### config.mk
export PLATFORM = asap7
export DESIGN_NAME = serial_to_parallel
export DESIGN_NICKNAME = d
export VERILOG_FILES = /design/src/rtl/serial_to_parallel.sv
export SDC_FILE = /design/constraint.sdc
export NUM_CORES = 1
export LEC_CHECK = 0
export ABC_AREA = 1
export BUFFER_PORTS_ARGS = -buffer_cell BUFx2_ASAP7_75t_R
export CAP_MARGIN = 10
export CORE_ASPECT_RATIO = 1.25
export CORE_MARGIN = 1
export CORE_UTILIZATION = 49
export CORNER = TC
export CTS_BUF_LIST = BUFx4_ASAP7_75t_R BUFx8_ASAP7_75t_R BUFx16f_ASAP7_75t_R
export CTS_CLUSTER_DIAMETER = 40
export DETAILED_ROUTE_END_ITERATION = 10
export HOLD_SLACK_MARGIN = 10.0
export MAX_ROUTING_LAYER = M5
export PLACE_DENSITY = 0.78
export SLEW_MARGIN = 20
export SYNTH_ARGS = -nofsm -noshare
export SYNTH_HDL_FRONTEND = slang
export SYNTH_SLANG_ARGS = --single-unit
### constraint.sdc
# times in ps, capacitances in fF
create_clock -name CLK -period 490 [get_ports CLK]
set_input_delay 98 -clock CLK [delete_from_list [all_inputs] [get_ports CLK]]
set_output_delay 98 -clock CLK [all_outputs]
set_load 10 [all_outputs]
### src/rtl/serial_to_parallel.sv
// MSB-first serial receiver: gathers data_size bits into a word.
// Completed words are presented on a registered valid/ready output.
module serial_to_parallel #(
  parameter int data_size = 64,
  parameter int CNT_W = $clog2(data_size)
) (
  input  logic                 CLK,
  input  logic                 RST,
  input  logic                 DATA,
  input  logic                 SHIFT_EN,
  input  logic                 CLEAR,
  output logic [data_size-1:0] DATA_OUT,
  output logic                 OUT_VALID,
  input  logic                 OUT_READY,
  output logic [CNT_W-1:0]     BIT_COUNT,
  output logic                 OVERRUN
);

  localparam logic [CNT_W-1:0] LAST = CNT_W'(data_size - 1);

  logic [data_size-1:0] sr_tmp;
  logic [data_size-1:0] word;
  logic                 shift;
  logic                 complete;
  logic                 consume;
  logic                 deliver;

  always_comb begin
    word     = {sr_tmp[data_size-2:0], DATA};
    shift    = SHIFT_EN & ~CLEAR;
    complete = shift & (BIT_COUNT == LAST);
    consume  = OUT_VALID & OUT_READY;
    deliver  = complete & (~OUT_VALID | OUT_READY);
  end

  always_ff @(posedge CLK or posedge RST) begin
    if (RST) begin
      sr_tmp    <= '0;
      BIT_COUNT <= '0;
      OVERRUN   <= 1'b0;
    end else if (CLEAR) begin
      sr_tmp    <= '0;
      BIT_COUNT <= '0;
      OVERRUN   <= 1'b0;
    end else if (shift) begin
      sr_tmp <= word;
      if (complete) begin
        BIT_COUNT <= '0;
        // word could not be handed off: drop it, remember it
        if (!deliver)
          OVERRUN <= 1'b1;
      end else begin
        BIT_COUNT <= BIT_COUNT + 1'b1;
      end
    end
  end

  always_ff @(posedge CLK or posedge RST) begin
    if (RST) begin
      DATA_OUT  <= '0;
      OUT_VALID <= 1'b0;
    end else if (deliver) begin
      DATA_OUT  <= word;
      OUT_VALID <= 1'b1;
    end else if (consume) begin
      OUT_VALID <= 1'b0;
    end
  end

endmodule

### asap7_excerpts/config.mk
# Excerpt of asap7/config.mk
# The design's config.mk overrides what is set with ?=.
export DONT_USE_CELLS          = *x1p*_ASAP7* *xp*_ASAP7*
export DONT_USE_CELLS          += SDF* ICG*
export IO_PLACER_H             ?= M4
export IO_PLACER_V             ?= M5
export MIN_ROUTING_LAYER       ?= M2
export MIN_CLK_ROUTING_LAYER   ?= M4
export MAX_ROUTING_LAYER       ?= M7
### asap7_excerpts/tech.lef
# Excerpt of asap7/lef/asap7_tech_1x_201209.lef
LAYER M1
  TYPE ROUTING ;
  DIRECTION VERTICAL ;
  PITCH 0.036 ;
  WIDTH 0.018 ;
END M1
LAYER M2
  TYPE ROUTING ;
  DIRECTION HORIZONTAL ;
  WIDTH 0.018 ;
  PITCH 0.045 0.036 ;
END M2
LAYER M3
  TYPE ROUTING ;
  DIRECTION VERTICAL ;
  PITCH 0.036 ;
  WIDTH 0.018 ;
END M3
LAYER M4
  TYPE ROUTING ;
  DIRECTION HORIZONTAL ;
  PITCH 0.048 ;
  WIDTH 0.024 ;
END M4
LAYER M5
  TYPE ROUTING ;
  DIRECTION VERTICAL ;
  PITCH 0.048 ;
  WIDTH 0.024 ;
END M5
LAYER M6
  TYPE ROUTING ;
  DIRECTION HORIZONTAL ;
  PITCH 0.064 ;
  WIDTH 0.032 ;
END M6
LAYER M7
  TYPE ROUTING ;
  DIRECTION VERTICAL ;
  PITCH 0.064 ;
  WIDTH 0.032 ;
  TYPE ROUTING ;
  DIRECTION VERTICAL ;
END M7
# Excerpt of asap7/lef/asap7sc7p5t_28_R_1x_220121a.lef
SITE asap7sc7p5t
  CLASS CORE ;
  SIZE 0.054 BY 0.270 ;
END asap7sc7p5t
### asap7_excerpts/setRC.tcl
# Excerpt of asap7/setRC.tcl
# Resistance in kohm and capacitance in fF, per um of wire. Final timing uses extracted values instead.
set_layer_rc -layer M2 -resistance 4.62311E-02 -capacitance 1.84542E-01
set_layer_rc -layer M3 -resistance 3.63251E-02 -capacitance 1.53955E-01
set_layer_rc -layer M4 -resistance 2.03083E-02 -capacitance 1.89434E-01
set_layer_rc -layer M5 -resistance 1.93005E-02 -capacitance 1.71593E-01
set_layer_rc -layer M6 -resistance 1.18619E-02 -capacitance 1.76146E-01
set_layer_rc -layer M7 -resistance 1.25311E-02 -capacitance 1.47030E-01
set_wire_rc -signal -resistance 3.23151E-02 -capacitance 1.73323E-01
set_wire_rc -clock -resistance 5.13971E-02 -capacitance 1.44549E-01
### asap7_excerpts/cells.lib
/* An excerpt, not the whole library; the values are those that the flow read. It holds, for a
   selection of cell families, the type with the most total area after synthesis (run 1). It also
   covers part of the worst setup path after layout (run 1). Some of that path's arcs have their
   delay table, with only the index points near the path's slews and loads. Units and nominal
   conditions, the same in each file, are given once. Everything else is left out. */
/* asap7/lib/NLDM/asap7sc7p5t_AO_RVT_TT_nldm_211120.lib.gz */
library (asap7sc7p5t_AO_RVT_TT_nldm_211120) {
  delay_model : table_lookup;
  capacitive_load_unit (1,ff);
  leakage_power_unit : "1pW";
  time_unit : "1ps";
  voltage_unit : "1V";
  nom_temperature : 25;
  nom_voltage : 0.7;
  operating_conditions (PVT_0P7V_25C) {
    process : 1;
    temperature : 25;
    voltage : 0.7;
  }
  cell (AO22x1_ASAP7_75t_R) {
    area : 0.13122;
    leakage_power () {
      value : 109.675;
    }
    pin (Y) {
      direction : output;
      function : "(A1 * A2) + (B1 * B2)";
      max_capacitance : 46.08;
    }
    pin (A1) {
      direction : input;
      capacitance : 0.373286;
    }
    pin (A2) {
      direction : input;
      capacitance : 0.408576;
    }
    pin (B1) {
      direction : input;
      capacitance : 0.396932;
    }
    pin (B2) {
      direction : input;
      capacitance : 0.423442;
    }
  }
}
/* asap7/lib/NLDM/asap7sc7p5t_INVBUF_RVT_TT_nldm_220122.lib.gz */
library (asap7sc7p5t_INVBUF_RVT_TT_nldm_211120) {
  lu_table_template (delay_template_7x7_x1) {
    variable_1 : input_net_transition;
    variable_2 : total_output_net_capacitance;
  }
  cell (BUFx2_ASAP7_75t_R) {
    area : 0.0729;
    pin (Y) {
      direction : output;
      function : "A";
      max_capacitance : 92.16;
      timing () {
        related_pin : "A";
        timing_sense : positive_unate;
        timing_type : combinational;
        cell_rise (delay_template_7x7_x1) {
          index_1 ("10, 20, 40");
          index_2 ("2.88, 5.76, 11.52");
          values ( \
            "22.2233, 28.3809, 39.8884", \
            "25.515, 31.5351, 43.0399", \
            "31.04, 37.1229, 48.6769" \
          );
        }
      }
    }
    pin (A) {
      direction : input;
      capacitance : 0.534279;
    }
  }
  cell (INVx1_ASAP7_75t_R) {
    area : 0.04374;
    pin (Y) {
      direction : output;
      function : "!A";
      max_capacitance : 46.08;
      timing () {
        related_pin : "A";
        timing_sense : negative_unate;
        timing_type : combinational;
        cell_rise (delay_template_7x7_x1) {
          index_1 ("40, 80");
          index_2 ("1.44, 2.88");
          values ( \
            "20.6986, 28.2361", \
            "28.1233, 38.7407" \
          );
        }
      }
    }
    pin (A) {
      direction : input;
      capacitance : 0.619928;
    }
  }
}
/* asap7/lib/NLDM/asap7sc7p5t_OA_RVT_TT_nldm_211120.lib.gz */
library (asap7sc7p5t_OA_RVT_TT_nldm_211120) {
  cell (OAI21x1_ASAP7_75t_R) {
    area : 0.11664;
    leakage_power () {
      value : 140.085;
    }
    pin (Y) {
      direction : output;
      function : "(!A1 * !A2) + (!B)";
      max_capacitance : 46.08;
    }
    pin (A1) {
      direction : input;
      capacitance : 1.1124;
    }
    pin (A2) {
      direction : input;
      capacitance : 0.952497;
    }
    pin (B) {
      direction : input;
      capacitance : 1.25069;
    }
  }
}
/* asap7/lib/NLDM/asap7sc7p5t_SEQ_RVT_TT_nldm_220123.lib */
library (asap7sc7p5t_SEQ_RVT_TT_nldm_220123) {
  lu_table_template (delay_template_7x7) {
    variable_1 : input_net_transition;
    variable_2 : total_output_net_capacitance;
  }
  cell (DFFASRHQNx1_ASAP7_75t_R) {
    area : 0.37908;
    leakage_power () {
      value : 288.555;
    }
    pin (QN) {
      direction : output;
      function : "IQN";
      max_capacitance : 46.08;
      timing () {
        related_pin : "CLK";
        timing_sense : non_unate;
        timing_type : rising_edge;
        cell_fall (delay_template_7x7) {
          index_1 ("10, 20");
          index_2 ("2.88, 5.76, 11.52");
          values ( \
            "68.9454, 82.3745, 103.994", \
            "72.3062, 85.7377, 107.359" \
          );
        }
      }
    }
    pin (CLK) {
      direction : input;
      capacitance : 0.462899;
    }
    pin (D) {
      direction : input;
      capacitance : 0.561679;
    }
    pin (RESETN) {
      direction : input;
      capacitance : 0.73979;
    }
    pin (SETN) {
      direction : input;
      capacitance : 1.07945;
    }
    ff (IQN,IQNN) {
      clear : "!SETN";
      clocked_on : "CLK";
      next_state : "!D";
      preset : "!RESETN";
    }
  }
}
/* asap7/lib/NLDM/asap7sc7p5t_SIMPLE_RVT_TT_nldm_211120.lib.gz */
library (asap7sc7p5t_SIMPLE_RVT_TT_nldm_211120) {
  cell (NAND3x1_ASAP7_75t_R) {
    area : 0.16038;
    leakage_power () {
      value : 116.986;
    }
    pin (Y) {
      direction : output;
      function : "(!A) + (!B) + (!C)";
      max_capacitance : 46.08;
    }
    pin (A) {
      direction : input;
      capacitance : 1.29358;
    }
    pin (B) {
      direction : input;
      capacitance : 1.26033;
    }
    pin (C) {
      direction : input;
      capacitance : 1.208;
    }
  }
}
# [Cells and area after synthesis (run 1), for the excerpt's cell types]
[synth_cells_by_type] lib_cell="DFFASRHQNx1" count=135 area_um2=51.176
[synth_cells_by_type] lib_cell="NAND3x1" count=65 area_um2=10.425
[synth_cells_by_type] lib_cell="AO22x1" count=64 area_um2=8.398
[synth_cells_by_type] lib_cell="OAI21x1" count=65 area_um2=7.582
[synth_cells_by_type] lib_cell="INVx1" count=139 area_um2=6.080
[synth_cells_by_type] lib_cell="BUFx2" count=29 area_um2=2.114
[synth_cells_by_type] lib_cell="other types (17)" count=107 area_um2=11.125
[synth_cells_by_type] lib_cell="all cells" count=604 area_um2=96.899

# [Slew, load and delay along the final worst setup path (run 1)]
# Loads are pin plus wire capacitance. Wire resistance can move a delay away from a plain table lookup.
[layout_path_start] path_type="reg-to-output" launch_clock_arrival_ps=105.8
[layout_arcs] lib_cell="DFFASRHQNx1" arc="CLK -> QN" edges="rise -> fall" wire_delay_in_ps=0.0 input_slew_ps=13.7 load_fF=3.51 arc_delay_ps=72.9
[layout_arcs] lib_cell="INVx1" arc="A -> Y" edges="fall -> rise" wire_delay_in_ps=0.4 input_slew_ps=43.3 load_fF=1.84 arc_delay_ps=23.4
[layout_arcs] lib_cell="BUFx2" arc="A -> Y" edges="rise -> rise" wire_delay_in_ps=0.1 input_slew_ps=27.4 load_fF=10.84 arc_delay_ps=42.7
[layout_capture] arrival_time_ps=247.2 required_time_ps=392.0 slack_ps=144.8

==> run summary, run 1 <==
Post-CTS sizing: 0
Total GRT Usage: 0.1012
Global route total overflow: 0
Synth warnings: 1
Final setup vio count: 0
Htree depth: 4
Vias post-DR: 5696
Nets: 807
Port Buffer Count: 77
Worst R2R Start: BIT_COUNT[0]
Pleak: 75.96 nW
Register-to-Register Path Depth: 7
Max Fclk: 2.897 GHz
Cell taking the most area after synthesis: DFFASRHQNx1
Period minus WS final: 345.2 ps
Max VDD drop: 2.140 mV
CTS tree: done
Final WL: 1559 um
Final Hold Viols: 0
Max Buffers Root-to-Sink: 2
Worst-Margin Slew: 253.3 ps
Setup TNS: 0 ps
Root Driver: BUFx4
Worst min path class: input pin to async pin
Status: completed
Crit-path max FO: 4
Tcrit/Tclk final: 0.7045
Max cap viols: 0
Row Count: 57
FF+latch count, synth: 135
Die ar.: 258.3 um^2
RSZ-0062 raised after global routing: no
Area fraction of the dominant cell type after synthesis: 0.5281
CTS Sinks: 135
Share of post-route cells with drive strength above 1: 0.1587
Req. time, crit path: 392 ps
Die W: 14.58 um
Vias in the first global route: 5323
Setup WS pre-CTS: 133.0 ps
First-pass GRT wire length: 2600 um
RePlAce Congestion: 0.5677
Mean post-synth cell area: 0.1604 um^2
Reg-to-reg endpoint: DATA_OUT[12]
Setup crit end kind: output pin
DR vias/cell: 6.145
Largest net degree at the start of global routing: 87
Core Region: 192.8 um^2
Worst setup SP type: flip-flop
Slew Limit Fails: 0
TritonRoute pass-1 iters: 3
WHS: 13.06 ps
Post-synth cell types: 23
CP arrival: 247 ps
Synthesized cell area: 96.90 um^2
Synthesized instance count: 604
Layout Skew: 5.988 ps
Cts bufs inserted: 17
Setup CP Type: flip-flop to output pin
Sequential area share after synthesis: 0.5281
Worst-path clk slew: 14 ps
First DRT Iteration DRCs: 103
Initial Utilization: 0.5026
DRC viols: 0
Cts hold-fix bufs: 0
Setup slack after layout: 144.8 ps
# diodes: 0
Die Height: 17.72 um
Top cells by area, synth: DFFASRHQNx1 53%, NAND3x1 11%, AO22x1 8.7%
WL per Instance: 1.682 um
Total setup buffers inserted after CTS: 0
Placed insts: 896
Worst skew pair latency: 106 ps
Area growth, synth to finish: 18.37%
Reg2reg setup slack: 165 ps
ANT nets after route: 0
Hpwl dp: 1004 um
Final non-filler cell total: 927
Pwr dens: 5263 nW/um^2
Slew HR: 0.2086
I/O pins: 78
==> state kept, by name, summed over array words and instances, names as in the netlist <==
signal and flops:
BIT_COUNT 6, OUT_VALID 1, sr_tmp 63, DATA_OUT 64, OVERRUN 1
==> cells in the final DEF (no fill, tap or decap), drive strengths merged <==
cell type and count:
INV 151, NOR2 9, OAI21 65, AO21 4, AOI21 1, AO22 64, AO32 1, TIEHI 135
AND3 1, DFFASRHQN 135, NAND2 70, AND2 3, BUF 107, NAND3 65, OR3 1, AOI211 1
==> final cells by class <==
cell class	count	area [um^2]
clock inverter	10	0.6561
tap	114	3.324
multi-input combinational	285	34.80
inverter	141	6.299
fill	965	78.11
tie	135	5.905
clock buffer	21	5.788
timing repair buffer	86	6.751
sequential	135	51.18
==> Yosys cell counts <==
| cell type | instances |
|---|---|
| BUFx6f | 6 |
| INVx1 | 139 |
| INVx2 | 1 |
| NAND3x1 | 65 |
| OAI21x1 | 65 |
| BUFx12f | 6 |
| AND2x2 | 3 |
| DFFASRHQNx1 | 135 |
| AO22x1 | 64 |
| AOI21x1 | 1 |
| OR3x1 | 1 |
| NAND2x2 | 2 |
| NOR2x1 | 6 |
| BUFx2 | 29 |
| BUFx4 | 1 |
| INVx3 | 1 |
| NAND2x1 | 68 |
| AND3x1 | 1 |
| AO32x1 | 1 |
| NOR2x2 | 3 |
| AO21x1 | 4 |
| TIEHIx1 | 1 |
| AOI211x1 | 1 |
==> layer usage <==
| layer | GRT usage | up-vias | routed length (um) |
|---|---|---|---|
| M1 | - | 2167 | - |
| M2 | 0.1708 | 3206 | 567 |
| M3 | 0.1567 | 267 | 819 |
| M4 | 0.02903 | 56 | 126 |
| M5 | 0.02491 | 0 | 46 |
| M6 | - | 0 | 0 |
| M7 | - | - | 0 |
==> cell families (layout without fill, tap and decap cells) <==
logic type | after synthesis | count (layout) | share of synthesized area
buffers and inverters | 183 | 258 | 0.1122
AND/OR/NAND/NOR | 149 | 149 | 0.1864
AO/OA/AOI/OAI | 136 | 136 | 0.1727
flip-flops | 135 | 135 | 0.5281
other | 1 | 135 | 0.0004514
==> power by group <==
part           internal (mW)  switching (mW)
clock network          0.257           0.144
registers              0.177        0.000748
logic                0.00288          0.0216
total                  0.438           0.166
==> through the flow <==
| stage | cell area, um^2 | utilization | total power, mW |
|---|---|---|---|
| after global routing | 114.7 | 0.5949 | 0.6194 |
| after global placement | 108.3 | 0.5615 | 0.2061 |
| after CTS | 114.7 | 0.5949 | 0.6068 |
| after detailed placement | 108.3 | 0.5615 | 0.2062 |
| final | 114.7 | 0.5949 | 0.6037 |
| after floorplan | 102.8 | - | 0.2028 |
==> critical path: stages, from the launching register on <==
cell	delay [ps]
DFFASRHQNx1	73
INVx1	23
BUFx2	43
==> how the worst max path moves through the flow <==
| stage | startpoint | endpoint | cells past startpoint |
|---|---|---|---|
| after CTS | BIT_COUNT[4] | BIT_COUNT[4] | 2 |
| after detailed placement | SHIFT_EN | DATA_OUT[12] | 9 |
| final | BIT_COUNT[4] | BIT_COUNT[4] | 2 |
| after global placement | SHIFT_EN | DATA_OUT[12] | 9 |
| after floorplan | RST | BIT_COUNT[0] | 1 |
| after global routing | BIT_COUNT[0] | BIT_COUNT[0] | 2 |
Power figures use the tool's default switching activity.
==> inputs of run 2 (changes only) <==
--- a/config.mk
+++ b/config.mk
@@ -5,7 +5,7 @@
 export SDC_FILE = /design/constraint.sdc
 export NUM_CORES = 1
 export LEC_CHECK = 0
-export ABC_AREA = 1
+export ABC_AREA = 0
 export BUFFER_PORTS_ARGS = -buffer_cell BUFx2_ASAP7_75t_R
 export CAP_MARGIN = 10
 export CORE_ASPECT_RATIO = 1.25
@@ -17,7 +17,7 @@
 export DETAILED_ROUTE_END_ITERATION = 10
 export HOLD_SLACK_MARGIN = 10.0
 export MAX_ROUTING_LAYER = M5
-export PLACE_DENSITY = 0.78
+export PLACE_DENSITY = 0.81
 export SLEW_MARGIN = 20
 export SYNTH_ARGS = -nofsm -noshare
 export SYNTH_HDL_FRONTEND = slang
==> constraint.sdc (replaced) <==
# times in ps, capacitances in fF
create_clock -name CLK -period 300 [get_ports CLK]
set_input_delay 60 -clock CLK [delete_from_list [all_inputs] [get_ports CLK]]
set_output_delay 60 -clock CLK [all_outputs]
set_load 10 [all_outputs]
==> run summary, run 2 <==
Status: completed (unchanged)
RePlAce Congestion: 0.5804 (was 0.5677)
Synthesized cell area: 87.16 um^2 (was 96.90 um^2)
Setup CP Type: flip-flop to output pin (unchanged)
Slew Limit Fails: 0 (unchanged)
Sequential area share after synthesis: 0.5872 (was 0.5281)
TritonRoute pass-1 iters: 4 (was 3)
Largest net degree at the start of global routing: 83 (was 87)
Tcrit/Tclk final: 0.9781
Root Driver: BUFx4 (unchanged)
Die Height: 16.91 um (was 17.72 um)
Synthesized instance count: 563 (was 604)
Share of post-route cells with drive strength above 1: 0.3488 (was 0.1587)
Largest Register: DATA_OUT (unchanged)
Synth cell count leaders: 135 x DFFASRHQNx1, 115 x INVx1, 104 x NAND2x1 (was 139 x INVx1, 135 x DFFASRHQNx1, 68 x NAND2x1)
Final WL: 1498 um (was 1559 um)
Max Buffers Root-to-Sink: 2 (unchanged)
Reg-to-reg endpoint: DATA_OUT[6] (was DATA_OUT[12])
FF+latch count, synth: 135 (unchanged)
Psw: 0.3617 mW (was 0.1661 mW)
Reg2reg setup slack: 8 ps (was 165 ps)
Worst skew pair latency: 105 ps (was 106 ps)
Req. time, crit path: 240 ps (was 392 ps)
Commonest non-fill, non-tap cells in the layout: 135 x DFFASRHQNx1, 135 x TIEHIx1, 110 x INVx1 (was 137 x INVx1, 135 x DFFASRHQNx1, 135 x TIEHIx1)
Die ar.: 235.5 um^2 (was 258.3 um^2)
Synth warnings: 1 (unchanged)
Area fraction of the dominant cell type after synthesis: 0.5872 (was 0.5281)
Mean post-synth cell area: 0.1548 um^2 (was 0.1604 um^2)
Sequential power share: 0.362 (was 0.295)
Initial Utilization: 0.5032 (was 0.5026)
Port Buffer Count: 77 (unchanged)
Worst stage delay on the critical path: 62 ps (was 73 ps)
Cell taking the most area after synthesis: DFFASRHQNx1 (unchanged)
WHS: 14.29 ps (was 13.06 ps)
Pleak: 83.80 nW (was 75.96 nW)
Die W: 13.93 um (was 14.58 um)
CTS Sinks: 135 (unchanged)
DRC viols: 0 (unchanged)
Total GRT Usage: 0.1071 (was 0.1012)
Fin area: 108.7 um^2 (was 114.7 um^2)
Slew HR: 0.4440 (was 0.2086)
Most common cell in the netlist: DFFASRHQNx1 (was INVx1)
Global route total overflow: 0 (unchanged)
P_int: 0.8733 mW (was 0.4376 mW)
Final setup vio count: 0 (unchanged)
I/O pins: 78 (unchanged)
Crit-path max FO: 3 (was 4)
First-pass GRT wire length: 2524 um (was 2600 um)
Hold depth: 4
Vias post-DR: 5522 (was 5696)
Core Util, Final: 0.6273 (was 0.5949)
Clk network pwr share: 0.530 (was 0.664)
Most used cell, CP: BUFx3
Nets: 793 (was 807)
Top FF cell, synth: DFFASRHQNx1 (unchanged)
Row Count: 54 (was 57)
Worst-path clk slew: 14 ps (about the same)
First DRT Iteration DRCs: 113 (was 103)
Cts bufs inserted: 17 (unchanged)
WL per Instance: 1.650 um (was 1.682 um)
Setup slack after layout: 6.559 ps (was 144.8 ps)
Core Region: 173.2 um^2 (was 192.8 um^2)
Setup crit end kind: output pin (unchanged)
Sequential cell area: 51.18 um^2 (unchanged)
Hold Startpoint: DATA
Area of the multi-input gates: 27.85 um^2 (was 34.80 um^2)
Htree depth: 4 (unchanged)
Setup WS pre-CTS: 2.457 ps (was 133.0 ps)
Sw Share: 0.2929 (was 0.2751)
Crit-path cells: BUFx3 -> INVx1 -> BUFx3 (was INVx1 -> BUFx2)
Hpwl dp: 1010 um (was 1004 um)
Worst min path class: input pin to flip-flop (was input pin to async pin)
Ys async rst share: 1.000 (unchanged)
Layout Skew: 6.247 ps (was 5.988 ps)
Hold Path End: DATA_OUT[0]
DR vias/cell: 6.081 (was 6.145)
Max reg flops: 64 (unchanged)
Area growth, synth to finish: 24.66% (was 18.37%)
FILL cells: 825 (was 965)
ANT nets after route: 0 (unchanged)
Max VDD drop: 4.951 mV (was 2.140 mV)
Setup TNS: 0 ps (unchanged)
Critical path's slowest cell: DFFASRHQNx1 (unchanged)
Pwr dens: 11370 nW/um^2 (was 5263 nW/um^2)
Worst R2R Start: BIT_COUNT[4] (was BIT_COUNT[0])
Worst-Margin Slew: 177.9 ps (was 253.3 ps)
Vias in the first global route: 5319 (was 5323)
RSZ-0062 raised after global routing: no (unchanged)
# diodes: 0 (unchanged)
Period minus WS final: 293.4 ps
CP arrival: 233 ps (was 247 ps)
Top cells by area, synth: DFFASRHQNx1 59%, NAND2x1 10%, OA211x2 8.4% (was DFFASRHQNx1 53%, NAND3x1 11%, AO22x1 8.7%)
Largest regs: DATA_OUT x64, sr_tmp x63, BIT_COUNT x6 (unchanged)
Max cap viols: 0 (unchanged)
Worst setup SP type: flip-flop (unchanged)
Worst Setup SP: OUT_VALID (was BIT_COUNT[4])
Max Fclk: 3.408 GHz
Final Hold Viols: 0 (unchanged)
Post-synth cell types: 22 (was 23)
Post-DP Area: 100.7 um^2 (was 108.3 um^2)
Register-to-Register Path Depth: 5 (was 7)
Comb pwr share: 0.108 (was 0.041)
CTS tree: done (unchanged)
-- run 2: cell types whose count changed after synthesis, sizes merged, moves of 23 or more --
cell / previous run / this run
NAND2: 70 / 104
OAI21: 65 / 2
OA211: 0 / 63
AOI21: 1 / 24
AND2: 3 / 26
NAND3: 65 / 0
INV: 141 / 115
AO22: 64 / 0
OA21: 0 / 41
-- run 2: timing repair --
action	CTS	global route
setup buffers	0	1
resized for setup	8	8
hold endpoints to repair	35	0
hold buffers	11	0
endpoints found under the setup margin	4	21
-- run 2: cell families (layout without fill, tap and decap cells) --
kind of cell           count (synthesis)  in the layout  share of synthesized area
other                                  1            135                  0.0005018
AO/OA/AOI/OAI                        132            132                     0.1698
XOR/XNOR                               3              3                   0.005520
AND/OR/NAND/NOR                      142            142                     0.1440
flip-flops                           135            135                     0.5872
buffers and inverters                150            253                    0.09301
-- run 2: worst max-delay path, delay by kind of cell, from the launching register on --
family	cells	cell delay [ps]
buffers and inverters	3	65
flip-flops	1	62
-- run 2: how the worst max path moves through the flow --
stage / cells after the start / end
after floorplan: 7 / DATA_OUT[0]
after detailed placement: 5 / DATA_OUT[10]
after global routing: 3 / OUT_VALID
final: 3 / OUT_VALID
after global placement: 5 / DATA_OUT[8]
after CTS: 5 / DATA_OUT[12]
-- run 2: final cells by class --
type                       instances  share of cell area
sequential                       135              0.4710
tap                              108             0.02899
timing repair buffer             106             0.08038
multi-input combinational        277              0.2563
tie                              135             0.05435
clock buffer                      17             0.04818
inverter                         115             0.04724
clock inverter                    15             0.01355
-- run 2: routing by layer --
| layer | GRT usage | wire, um |
|---|---|---|
| M2 | 0.1856 | 546 |
| M3 | 0.1670 | 786 |
| M4 | 0.02225 | 112 |
| M5 | 0.02798 | 52 |
| M6 | - | 0 |
| M7 | - | 0 |
-- run 2: power groups by stage --
stage | Combinational, mW | Clock [mW] | Sequential [mW]
after CTS | 0.132 | 0.659 | 0.447
after global placement | 0.128 | 0 | 0.455
after detailed placement | 0.129 | 0 | 0.455
after global routing | 0.140 | 0.681 | 0.448
final | 0.134 | 0.655 | 0.447
after floorplan | 0.111 | 0 | 0.454
-- run 2: through the flow --
stage | std cells | total power, mW
finish | 908 | 1.235
global route | 908 | 1.269
CTS | 907 | 1.238
detailed placement | 864 | 0.5845
global placement | 864 | 0.5827
floorplan | 697 | 0.5645
==> inputs of run 3 (changes only) <==
--- a/config.mk
+++ b/config.mk
@@ -7,7 +7,7 @@
 export LEC_CHECK = 0
 export ABC_AREA = 0
 export BUFFER_PORTS_ARGS = -buffer_cell BUFx2_ASAP7_75t_R
-export CAP_MARGIN = 10
+export CAP_MARGIN = 20
 export CORE_ASPECT_RATIO = 1.25
 export CORE_MARGIN = 1
 export CORE_UTILIZATION = 49
@@ -17,7 +17,7 @@
 export DETAILED_ROUTE_END_ITERATION = 10
 export HOLD_SLACK_MARGIN = 10.0
 export MAX_ROUTING_LAYER = M5
-export PLACE_DENSITY = 0.81
+export PLACE_DENSITY = 0.75
 export SLEW_MARGIN = 20
 export SYNTH_ARGS = -nofsm -noshare
 export SYNTH_HDL_FRONTEND = slang
==> constraint.sdc (replaced) <==
# times in ps, capacitances in fF
create_clock -name CLK -period 320 [get_ports CLK]
set_input_delay 64 -clock CLK [delete_from_list [all_inputs] [get_ports CLK]]
set_output_delay 64 -clock CLK [all_outputs]
set_load 10 [all_outputs]
==> run summary, run 3 (synthesized netlist as in run 2, its figures left out) <==
Largest net degree at the start of global routing: 83 (unchanged)
Pwr dens: 10770 nW/um^2 (was 11370 nW/um^2)
CTS Sinks: 135 (unchanged)
Total setup buffers inserted after CTS: 0 (unchanged)
Share of post-route cells with drive strength above 1: 0.3409 (was 0.3488)
Final WL: 1475 um (was 1498 um)
Pleak: 82.23 nW (was 83.80 nW)
Worst R2R Start: BIT_COUNT[4] (unchanged)
Global route total overflow: 0 (unchanged)
Max VDD drop: 4.431 mV (was 4.951 mV)
DRC viols: 0 (unchanged)
Max Buffers Root-to-Sink: 2 (unchanged)
Total GRT Usage: 0.1069 (was 0.1071)
I/O pins: 78 (unchanged)
Period minus WS final: 314.9 ps
Req. time, crit path: 401 ps (was 240 ps)
Setup crit end kind: flip-flop (was output pin)
Vias post-DR: 5465 (was 5522)
Hpwl dp: 959.8 um (was 1010 um)
Power, Total: 1.162 mW (was 1.235 mW)
TritonRoute pass-1 iters: 4 (unchanged)
Commonest non-fill, non-tap cells in the layout: 135 x DFFASRHQNx1, 135 x TIEHIx1, 112 x INVx1 (was 135 x DFFASRHQNx1, 135 x TIEHIx1, 110 x INVx1)
Final Hold Viols: 0 (unchanged)
Register-to-Register Path Depth: 5 (unchanged)
# diodes: 0 (unchanged)
First DRT Iteration DRCs: 200 (was 113)
Worst min path class: input pin to flip-flop (unchanged)
Slew Limit Fails: 0 (unchanged)
CP arrival: 396 ps (was 233 ps)
Setup CP Type: flip-flop to flip-flop (was flip-flop to output pin)
FILL cells: 873 (was 825)
Worst setup SP type: flip-flop (unchanged)
Largest regs: DATA_OUT x64, sr_tmp x63, BIT_COUNT x6 (unchanged)
Hold depth: 4 (unchanged)
Reg2reg setup slack: 5 ps (was 8 ps)
Area of the multi-input gates: 27.83 um^2 (was 27.85 um^2)
Sequential cell area: 51.18 um^2 (unchanged)
Vias in the first global route: 5307 (was 5319)
Largest Register: DATA_OUT (unchanged)
Final setup vio count: 0 (unchanged)
Reg-to-reg endpoint: DATA_OUT[16] (was DATA_OUT[6])
CTS tree: done (unchanged)
Htree depth: 4 (unchanged)
Tcrit/Tclk final: 0.9840
RSZ-0062 raised after global routing: no (unchanged)
Setup TNS: 0 ps (unchanged)
Area growth, synth to finish: 23.72% (was 24.66%)
Slew HR: 0.4152 (was 0.4440)
Die ar.: 235.5 um^2 (unchanged)
RePlAce Congestion: 0.5540 (was 0.5804)
Worst skew pair latency: 107 ps (was 105 ps)
Worst-Margin Slew: 187.1 ps (was 177.9 ps)
Root Driver: BUFx4 (unchanged)
Port Buffer Count: 77 (unchanged)
Nets: 788 (was 793)
Crit-path max FO: 74 (was 3)
Layout Skew: 7.084 ps (was 6.247 ps)
Core Region: 173.2 um^2 (unchanged)
Hold Startpoint: DATA (unchanged)
Max cap viols: 0 (unchanged)
Row Count: 54 (unchanged)
ANT nets after route: 0 (unchanged)
DR vias/cell: 6.052 (was 6.081)
Hold Path End: DATA_OUT[0] (unchanged)
First-pass GRT wire length: 2504 um (was 2524 um)
WL per Instance: 1.633 um (was 1.650 um)
WHS: 18.29 ps (was 14.29 ps)
Initial Utilization: 0.5032 (unchanged)
Die W: 13.93 um (unchanged)
Cts bufs inserted: 17 (unchanged)
Max reg flops: 64 (unchanged)
Worst-path clk slew: 14 ps (about the same)
Die Height: 16.91 um (unchanged)
Max Fclk: 3.176 GHz
Status: completed (unchanged)
## run 3: cell count changes in the layout (fill, tap and decap cells not counted), sizes merged
cell | before | now
BUF | 123 | 118
CKINVDC | 1 | 0
INV | 129 | 130
## run 3: per-stage QoR
step                utilization  worst slack [ps]  instance area (um^2)  instances
floorplan                     -             44.59                 93.04        697
global placement         0.5798             21.01                 100.4        859
detailed placement       0.5798             17.58                 100.4        859
CTS                      0.6225             6.913                 107.8        903
global route             0.6226             6.417                 107.8        903
finish                   0.6226             5.112                 107.8        903
## run 3: layout make-up
type	instances	share of cell area
inverter	115	0.04732
multi-input combinational	277	0.2581
clock inverter	15	0.01190
clock buffer	17	0.04854
tap	108	0.02920
tie	135	0.05476
sequential	135	0.4746
timing repair buffer	101	0.07558
## run 3: metal layers
layer	vias to the layer above	global-route usage	wire length [um]
M6	0	-	0
M7	-	-	0
M3	325	0.1655	769
M2	3019	0.1822	539
M1	2061	-	-
M4	60	0.02495	113
M5	0	0.03027	52
## run 3: how the worst max path moves through the flow
| stage | start | endpoint | cells after the start |
|---|---|---|---|
| finish | BIT_COUNT[4] | DATA_OUT[16] | 5 |
| global route | BIT_COUNT[2] | BIT_COUNT[2] | 3 |
| CTS | BIT_COUNT[2] | BIT_COUNT[2] | 3 |
| detailed placement | BIT_COUNT[4] | DATA_OUT[63] | 5 |
| global placement | BIT_COUNT[4] | DATA_OUT[63] | 5 |
| floorplan | BIT_COUNT[3] | DATA_OUT[0] | 7 |
## run 3: repair_timing
action,in CTS,in global routing
hold endpoints to repair,36,0
gates resized for setup,0,1
hold buffers,12,0
setup endpoints to repair,0,1
## run 3: report_power, final
group / leakage (nW) / total, mW / internal, mW / switching, mW
logic: 48.4 / 0.124 / 0.0423 / 0.0819
registers: 24.0 / 0.418 / 0.401 / 0.0169
clock network: 9.79 / 0.619 / 0.375 / 0.244
total: 82.2 / 1.16 / 0.819 / 0.343
## run 3: worst max-delay path: stages (launching register included)
cell and delay, ps:
DFFASRHQNx1 69, OR4x1 46, OR5x1 63, BUFx24 41, AND2x2 38, AOI21x1 12
